**config.mk**
```make
export PLATFORM = asap7
export DESIGN_NAME = uart_tx_sched_flat
export DESIGN_NICKNAME = d
export VERILOG_FILES = /design/src/rtl/uart_tx_sched_if.sv /design/src/rtl/uart_tx_sched.sv /design/src/flat_wrapper.sv
export SDC_FILE = /design/constraint.sdc
export NUM_CORES = 1
export LEC_CHECK = 0
export BUFFER_PORTS_ARGS = -buffer_cell BUFx2_ASAP7_75t_R
export CORE_ASPECT_RATIO = 0.8
export CORE_MARGIN = 2
export CORE_UTILIZATION = 35
export CORNER = WC
export DETAILED_ROUTE_END_ITERATION = 16
export PLACE_DENSITY_LB_ADDON = 0.3
export SYNTH_ARGS = -nofsm -noshare
export SYNTH_HDL_FRONTEND = slang
export SYNTH_SLANG_ARGS = --single-unit
```
**constraint.sdc**
```tcl
# times in ps, capacitances in fF
create_clock -name clk -period 715 [get_ports clk]
set_clock_uncertainty 15 [all_clocks]
set_input_delay 0 -clock clk [delete_from_list [all_inputs] [get_ports clk]]
set_output_delay 0 -clock clk [all_outputs]
set_load 1 [all_outputs]
```
**src/rtl/uart_tx_sched_if.sv**
```systemverilog
// Requester/transmitter-side signal bundle for uart_tx_sched.
// The master side is the environment (requesters plus uart_tx); the scheduler is the slave.
interface uart_tx_sched_if;
  logic [3:0]  req;
  logic [31:0] req_data;
  logic [3:0]  ack;
  logic [3:0]  done;
  logic        busy;
  logic        bpsclk;
  logic        tx_en;
  logic [7:0]  tx_data;
  logic        tx_stop;

  modport master (
    output req, req_data, tx_stop,
    input  ack, done, busy, bpsclk, tx_en, tx_data
  );

  modport slave (
    input  req, req_data, tx_stop,
    output ack, done, busy, bpsclk, tx_en, tx_data
  );
endinterface

```
**src/rtl/uart_tx_sched.sv**
```systemverilog
// Round-robin arbiter sharing one uart_tx between four byte requesters.
// Also generates the free-running baud tick and enforces an idle gap after each frame.
module uart_tx_sched #(
  parameter int unsigned CLK_HZ   = 50_000_000,
  parameter int unsigned BAUD     = 9600,
  parameter int unsigned GAP_BITS = 1
) (
  input logic            clk,
  input logic            rst,
  uart_tx_sched_if.slave bus
);

  localparam int unsigned DIV      = CLK_HZ / BAUD;
  localparam logic [15:0] DIV_LAST = 16'(DIV - 1);
  localparam logic [3:0]  GAP_LAST = 4'(GAP_BITS);

  typedef enum logic [1:0] {IDLE, SEND, GAP} state_t;

  state_t      state, state_nx;
  logic [15:0] baud_cnt;
  logic        bpsclk_q;
  logic [1:0]  last, last_nx;
  logic [1:0]  cur, cur_nx;
  logic [3:0]  gap_cnt, gap_nx;
  logic        tx_en_q, tx_en_nx;
  logic [7:0]  tx_data_q, tx_data_nx;
  logic [3:0]  ack_q, ack_nx;
  logic [3:0]  done_q, done_nx;
  logic [1:0]  win;
  logic        win_vld;

  // Baud tick: never stalled by the scheduler, so uart_tx sees a steady bit clock.
  // NOTE: sequential state uses non-blocking assignments so every register samples pre-edge values.
  always_ff @(posedge clk or negedge rst) begin
    if (!rst) begin
      baud_cnt <= '0;
      bpsclk_q <= 1'b0;
    end else begin
      bpsclk_q <= (baud_cnt == DIV_LAST);
      baud_cnt <= (baud_cnt == DIV_LAST) ? '0 : baud_cnt + 16'd1;
    end
  end

  // Winner search starts just above the last grant and wraps, giving rotation.
  always_comb begin
    win     = '0;
    win_vld = 1'b0;
    for (int i = 0; i < 4; i++) begin
      if (!win_vld && bus.req[last + 2'(i + 1)]) begin
        win     = last + 2'(i + 1);
        win_vld = 1'b1;
      end
    end
  end

  // NOTE: every output of this block gets a default first, so no path can infer a latch.
  always_comb begin
    state_nx   = state;
    last_nx    = last;
    cur_nx     = cur;
    gap_nx     = gap_cnt;
    tx_en_nx   = tx_en_q;
    tx_data_nx = tx_data_q;
    ack_nx     = '0;
    done_nx    = '0;

    unique case (state)
      IDLE: begin
        if (win_vld) begin
          tx_data_nx   = bus.req_data[{win, 3'b000} +: 8];
          tx_en_nx     = 1'b1;
          ack_nx[win]  = 1'b1;
          last_nx      = win;
          cur_nx       = win;
          state_nx     = SEND;
        end
      end
      SEND: begin
        // Dropping tx_en on the edge after tx_stop keeps uart_tx from resending the byte.
        if (bus.tx_stop) begin
          tx_en_nx     = 1'b0;
          done_nx[cur] = 1'b1;
          gap_nx       = '0;
          state_nx     = (GAP_BITS == 0) ? IDLE : GAP;
        end
      end
      GAP: begin
        if (bpsclk_q) begin
          gap_nx = gap_cnt + 4'd1;
          if (gap_nx == GAP_LAST) state_nx = IDLE;
        end
      end
      default: state_nx = IDLE;
    endcase
  end

  // NOTE: asynchronous active-low reset clears every register, including mid-frame.
  always_ff @(posedge clk or negedge rst) begin
    if (!rst) begin
      state     <= IDLE;
      last      <= 2'd3;
      cur       <= 2'd0;
      gap_cnt   <= '0;
      tx_en_q   <= 1'b0;
      tx_data_q <= '0;
      ack_q     <= '0;
      done_q    <= '0;
    end else begin
      state     <= state_nx;
      last      <= last_nx;
      cur       <= cur_nx;
      gap_cnt   <= gap_nx;
      tx_en_q   <= tx_en_nx;
      tx_data_q <= tx_data_nx;
      ack_q     <= ack_nx;
      done_q    <= done_nx;
    end
  end

  assign bus.ack     = ack_q;
  assign bus.done    = done_q;
  assign bus.busy    = (state != IDLE);
  assign bus.bpsclk  = bpsclk_q;
  assign bus.tx_en   = tx_en_q;
  assign bus.tx_data = tx_data_q;

endmodule

```
**src/flat_wrapper.sv**
```systemverilog
// flat-port wrapper written by rule: the top's interface ports become plain ports
module uart_tx_sched_flat 
#(
  parameter int unsigned CLK_HZ   = 50_000_000,
  parameter int unsigned BAUD     = 9600,
  parameter int unsigned GAP_BITS = 1
)
  (clk, rst, bus_req, bus_req_data, bus_tx_stop, bus_ack, bus_done, bus_busy, bus_bpsclk, bus_tx_en, bus_tx_data);
  uart_tx_sched_if bus_i ();
  input logic clk;
  input logic rst;
  input wire logic [$bits(bus_i.req)-1:0] bus_req;
  input wire logic [$bits(bus_i.req_data)-1:0] bus_req_data;
  input wire logic [$bits(bus_i.tx_stop)-1:0] bus_tx_stop;
  output wire logic [$bits(bus_i.ack)-1:0] bus_ack;
  output wire logic [$bits(bus_i.done)-1:0] bus_done;
  output wire logic [$bits(bus_i.busy)-1:0] bus_busy;
  output wire logic [$bits(bus_i.bpsclk)-1:0] bus_bpsclk;
  output wire logic [$bits(bus_i.tx_en)-1:0] bus_tx_en;
  output wire logic [$bits(bus_i.tx_data)-1:0] bus_tx_data;
  assign bus_i.req = bus_req;
  assign bus_i.req_data = bus_req_data;
  assign bus_i.tx_stop = bus_tx_stop;
  assign bus_ack = bus_i.ack;
  assign bus_done = bus_i.done;
  assign bus_busy = bus_i.busy;
  assign bus_bpsclk = bus_i.bpsclk;
  assign bus_tx_en = bus_i.tx_en;
  assign bus_tx_data = bus_i.tx_data;
  uart_tx_sched #(.CLK_HZ(CLK_HZ), .BAUD(BAUD), .GAP_BITS(GAP_BITS)) u_core (.clk(clk), .rst(rst), .bus(bus_i));
endmodule
```
; ---- After elaboration in Yosys (flattened, before gate mapping)
; Index checks and enable logic that the tools add are counted.
[totals]
register_bits = 44
latchBits = 0
ramBits = 0
rom_bits = 0
input_bits = 39
out_inout_bits = 19
elab_cells = 84
memories = 0
[op_classes]
addsub = 5
multipliers = 0
div = 0
order_cmp = 8
eq_ne = 8
n_shift = 1
mux = 36
bitwise = 0
n_reduce_logical = 16
[ops]
columns = cell, count
row1 = 32-bit by 6-bit variable part select with 8-bit output, 1
row2 = 4-bit two-way mux, 6
row3 = 2-bit by 3-bit less-than comparator with 1-bit output (second input constant), 6
row4 = 16-bit by 1-bit adder with 16-bit output (second input constant), 1
row5 = 16-bit by 13-bit == test with 1-bit output (second input constant), 1
row6 = 16-bit two-way mux, 1
row7 = 2-bit two-way mux, 8
row8 = 1-bit two-way mux, 12
row9 = 1-bit binary-select mux with 2-bit select, 4
row10 = 4-bit case mux with 2 select lines, 1
row11 = 2-bit by 1-bit inequality test with 1-bit output (second input constant), 3
row12 = 2-bit case mux with 3 select lines, 1
row13 = 3-bit AND reduction, 2
row14 = 2-bit nonzero test, 3
row15 = 1-bit logical AND, 5
row16 = 2-bit adder (second input constant), 2
row17 = 4-bit by 1-bit adder with 4-bit output (second input constant), 1
row18 = 1-bit demux with 2-bit select, 2
row19 = 4-bit by 1-bit == test with 1-bit output (second input constant), 1
row20 = 2-bit by 1-bit greater-or-equal comparator with 1-bit output (second input constant), 2
row21 = 4-bit AND reduction, 1
row22 = 1-bit logical NOT, 3
row23 = 2-bit by 1-bit adder with 2-bit output (second input constant), 1
row24 = 2-bit by 1-bit == test with 1-bit output (second input constant), 1
row25 = other kinds (5), 5

; ---- Longest topological paths before layout
[logic_depth]
depth_word = 19
depth_mapped = 9
depth_no_buf = 5

; ---- Worst setup path before layout
; Ideal clock, no wire load.
[synth_path]
path_type = reg-to-reg
startpoint = register u_core.baud_cnt[3]
endpoint = register u_core.baud_cnt[15]
setup_ps = 34.2
arrival_time_ps = 450.4
required_time_ps = 665.8
setup_slack_ps = 215.4
stages_incl_launch_ff = 6
n_path_buf = 0
synth_period_minus_slack_ps = 499.6
cell_sequence = DFFASRHQNx1 -> OR5x1 -> OR4x1 -> OR3x1 -> OR4x1 -> XOR2x2
[synth_via]
elab_chain_len = 2
word_cells_on_any_way = 3
cone_classes = add/sub (1) / eq/ne (1) / mux (1)
[synth_rtl]
columns = element, line_no
row1 = "start, declared", uart_tx_sched.sv:20  ; logic [15:0] baud_cnt;
row2 = "start signal, assigned", uart_tx_sched.sv:40  ; baud_cnt <= (baud_cnt == DIV_LAST) ? '0 : baud_cnt + 16'd1;
row3 = 16-bit by 1-bit adder with 16-bit output / 16-bit by 13-bit == test with 1-bit output (equally long branches), uart_tx_sched.sv:40
row4 = 16-bit two-way mux (*), uart_tx_sched.sv:40
; Every way passes the cells marked *; elsewhere a longest branch is shown, timed or not.
; A chain may end at the register's enable or synchronous reset.

; ---- Worst setup path in the final report
[layout_path]
startpoint = register u_core.last[1]
endpoint = register u_core.tx_data_q[0] (netlist: u_core.bus.tx_data[0])
[layout_via]
elab_chain_len = 14
word_cells_on_any_way = 27
cone_classes = add/sub (3) / shift (1) / mux (16) / reduce/logical (7)
[layout_rtl]
columns = element, line_no
row1 = "start, declared", uart_tx_sched.sv:22  ; logic [1:0] last, last_nx;
row2 = "start signal, assigned", uart_tx_sched.sv:110  ; last <= last_nx;
row3 = 2-bit by 1-bit adder with 2-bit output, "uart_tx_sched.sv:49, uart_tx_sched.sv:50"
row4 = 1-bit binary-select mux with 2-bit select, uart_tx_sched.sv:49  ; if (!win_vld && bus.req[last + 2'(i + 1)]) begin
row5 = 1-bit two-way mux (not written as such), uart_tx_sched.sv:49
row6 = 1-bit two-way mux, uart_tx_sched.sv:49
row7 = 1-bit logical NOT, uart_tx_sched.sv:49
row8 = 1-bit logical AND, uart_tx_sched.sv:49
row9 = 1-bit two-way mux, uart_tx_sched.sv:49
row10 = 1-bit logical NOT, uart_tx_sched.sv:49
row11 = 1-bit logical AND, uart_tx_sched.sv:49
row12 = 1-bit two-way mux, uart_tx_sched.sv:49
row13 = 1-bit logical NOT, uart_tx_sched.sv:49
row14 = 1-bit logical AND, uart_tx_sched.sv:49
row15 = 2-bit two-way mux / 1-bit two-way mux (equally long branches), uart_tx_sched.sv:49
row16 = 32-bit by 6-bit variable part select with 8-bit output / 2-bit AND reduction (equally long branches), n/a
row17 = "end signal, assigned", uart_tx_sched.sv:114  ; tx_data_q <= tx_data_nx;
row18 = "end, declared", uart_tx_sched.sv:26  ; logic [7:0] tx_data_q, tx_data_nx;
; Parallel ways exist; a longest one is shown, timed or not. The select of a mux whose other input is x is not followed.

==> reports/results.tsv <==
metric	value	unit
crit_buf_inv	3	
clkSinkCount	44	
routedWlPerCell	1.70	um
dieWidth	15.6	um
wl_m2	297	um
synth_top_area_share	0.443	
drive_gt1_frac	0.405	
tightestPinTransition	212	ps
start_kind	flop	
dr_wl_m3	359	um
place.gp.congestion	0.538	
critical_path.cell_chain	INVx1, AO21x1, AOI221x1, OA211x2, AOI211x1, BUFx2, BUFx2	
violations	hold timing	
cp-end-kind	flop	
whs	-2.59	ps
worstPathRequired	753	ps
grt_pass1_vias	2667	
worstReg2RegStart	u_core.last[1]	
first_pass_iters	4	
synth-seq-area-share	0.443	
synth.area.top_cells	DFFASRHQNx1 44%, INVx1 6.0%, OA211x2 4.3%	
hold_buffers	41	
rows	33	
synth.cell_area	37.7	sq um
most-common-layout-cells	99 x BUFx2, 52 x INVx1, 44 x DFFASRHQNx1, 44 x TIEHIx1, 16 x AND2x2	
viasPerCell	6.11	
num_antenna_cells	0	
grtUsagem2	0.101	
syn-instance-count	256	
fill_cells	550	
setup_violations	0	
grt_pass1_wl	1260	um
cp_common_cell	BUFx2	
cts_buffers	5	
clock_tree.root_cell	BUFx4	
hold_class	in2async	
drv_slew	0	
io_buffers	57	
powerDensity	4500	nW/um^2
cts_tree	built	
grtUsagem4	0.0160	
synth.distinct_cells	30	
cts_buffer_depth	2	
grt_util_all_layers	0.0461	
ys_async_sr_fraction	1.00	
vias	2787	
crit_start	u_core.last[1]	
busiest_layer	M2	
arrival	662	ps
dp_hpwl	602	um
syn_avg_cell_area	0.147	sq um
wl	773	um
tns	0	ps
dieHeight	13.3	um
final_nets	429	
crit_path_max_fanout	11	
core-area	102	sq um
cpMaxStageDelayCell	DFFASRHQNx1	
io_pins	58	
post_cts_resized	0	
cts_max_level	2	
rsz0062_at_grt	false	
initial_core_util	0.367	
synth-seq-cells	44	
status	finished with violations	
max-vdd-ir-drop	1.50	mV
min_period	624	ps
crit_family	compound AO/OA/AOI/OAI gates	
layout_commonest_cell	BUFx2	
overflow	0	
drc	0	
maxCapViolCount	0	
grt.m3_usage	0.0881	
regArea	16.7	sq um
area_delta_synth_final	28.2	%
die_area	207	sq um
ant_nets	0	
drt_iter0_drc	53	
crit_type	reg2reg	
cts_setup_buffers	0	
cellLeakagePower	443	nW
finalHoldViolCount	29	
clk_pin_slew	36	ps
clkLatencyLatePin	80	ps
grt_max_degree	24	
synthFlopType	DFFASRHQNx1	
max_freq	1600	MHz
dr_wl_m4	69	um
finalCritPeriodShare	0.873	
yosys_warnings	1	
cpPeakStageDelay	151	ps
yosysTopAreaCell	DFFASRHQNx1	
max_slew_margin	0.339	
multi_input_area	17.4	sq um
==> sequential cells by signal, summed over array words and instances (netlist names) <==
name / count
u_core.baud_cnt: 16
u_core.bus.tx_data: 8
u_core.bus.ack: 4
u_core.bus.done: 4
u_core.gap_cnt: 4
u_core.cur: 2
u_core.last: 2
u_core.state: 2
u_core.bus.bpsclk: 1
u_core.bus.tx_en: 1
==> power breakdown <==
| group | internal [W] | switching (W) |
|---|---|---|
| logic | 0.0000566 | 0.0000500 |
| clock network | 0.0000172 | 0.0000168 |
| registers | 0.0000618 | 0.0000142 |
| total | 0.000136 | 0.0000811 |
==> Yosys cell counts, types with 3 or more instances <==
cell         instances
NAND2x1             14
OR3x1                9
XOR2x2               6
AND2x2              16
OA211x2             14
AO21x1               8
AO31x2               5
XNOR2x2              4
AOI211x1             9
AO211x2              4
NOR2x1               8
AND5x1               5
AND3x1               9
AO221x1              9
BUFx3                7
AOI21x1              6
OR4x1                3
OAI21x1              6
INVx1               52
DFFASRHQNx1         44
BUFx2                7
==> routing by layer <==
metal	vias up	part of all wire
M1	1090	-
M2	1495	0.38
M3	158	0.46
M4	44	0.089
M5	0	0.061
M6	0	0
M7	-	0
==> per-stage QoR <==
step	power, W	cell area (sq um)	instances	util	worst slack, ps
final	0.000217	48.3	456	0.471	90.6
after global routing	0.000227	48.3	456	0.471	69.9
after CTS	0.000218	48.3	456	0.471	98.4
after detailed placement	0.000167	44.4	408	0.433	134
after global placement	0.000166	44.4	408	0.433	143
after floorplan	0.000154	39.5	299	-	215
==> cell type report <==
type / instances / area share
multi-input cells: 144 / 0.360
inverters: 52 / 0.0471
flip-flops and latches: 44 / 0.346
tie cells: 44 / 0.0399
clock buffers: 7 / 0.0178
well taps: 66 / 0.0399
repair buffers: 99 / 0.150
==> final timing paths <==
check                                   endpoint  slack [ps]  depth (start not counted)
max                        u_core.bus.tx_data[0]          91                          7
min                           u_core.bus.done[0]          -3                          4
max reg2reg                u_core.bus.tx_data[0]          91                          7
min reg2reg                     u_core.bus.tx_en          69                          1
max in group asynchronous         u_core.last[0]         605                          4
min in group clk              u_core.bus.done[2]           9                          4
==> logic make-up (layout without fill, tap and decap cells) <==
group / Yosys count / count (layout) / synth area share
AOI/OAI and AO/OA: 66 / 66 / 0.249
buffers and inverters: 67 / 158 / 0.0941
xor gates and xnor gates: 10 / 10 / 0.0426
DFF: 44 / 44 / 0.443
other: 1 / 44 / 0.00116
and+or+nand+nor: 68 / 68 / 0.170
==> worst reg2reg max path: stages, from the launching register on <==
cell and delay [ps]:
DFFASRHQNx1 151, INVx1 52, AO21x1 83, AOI221x1 126, OA211x2 93, AOI211x1 22
BUFx2 30, BUFx2 24
(Power assumes the default switching activity.)
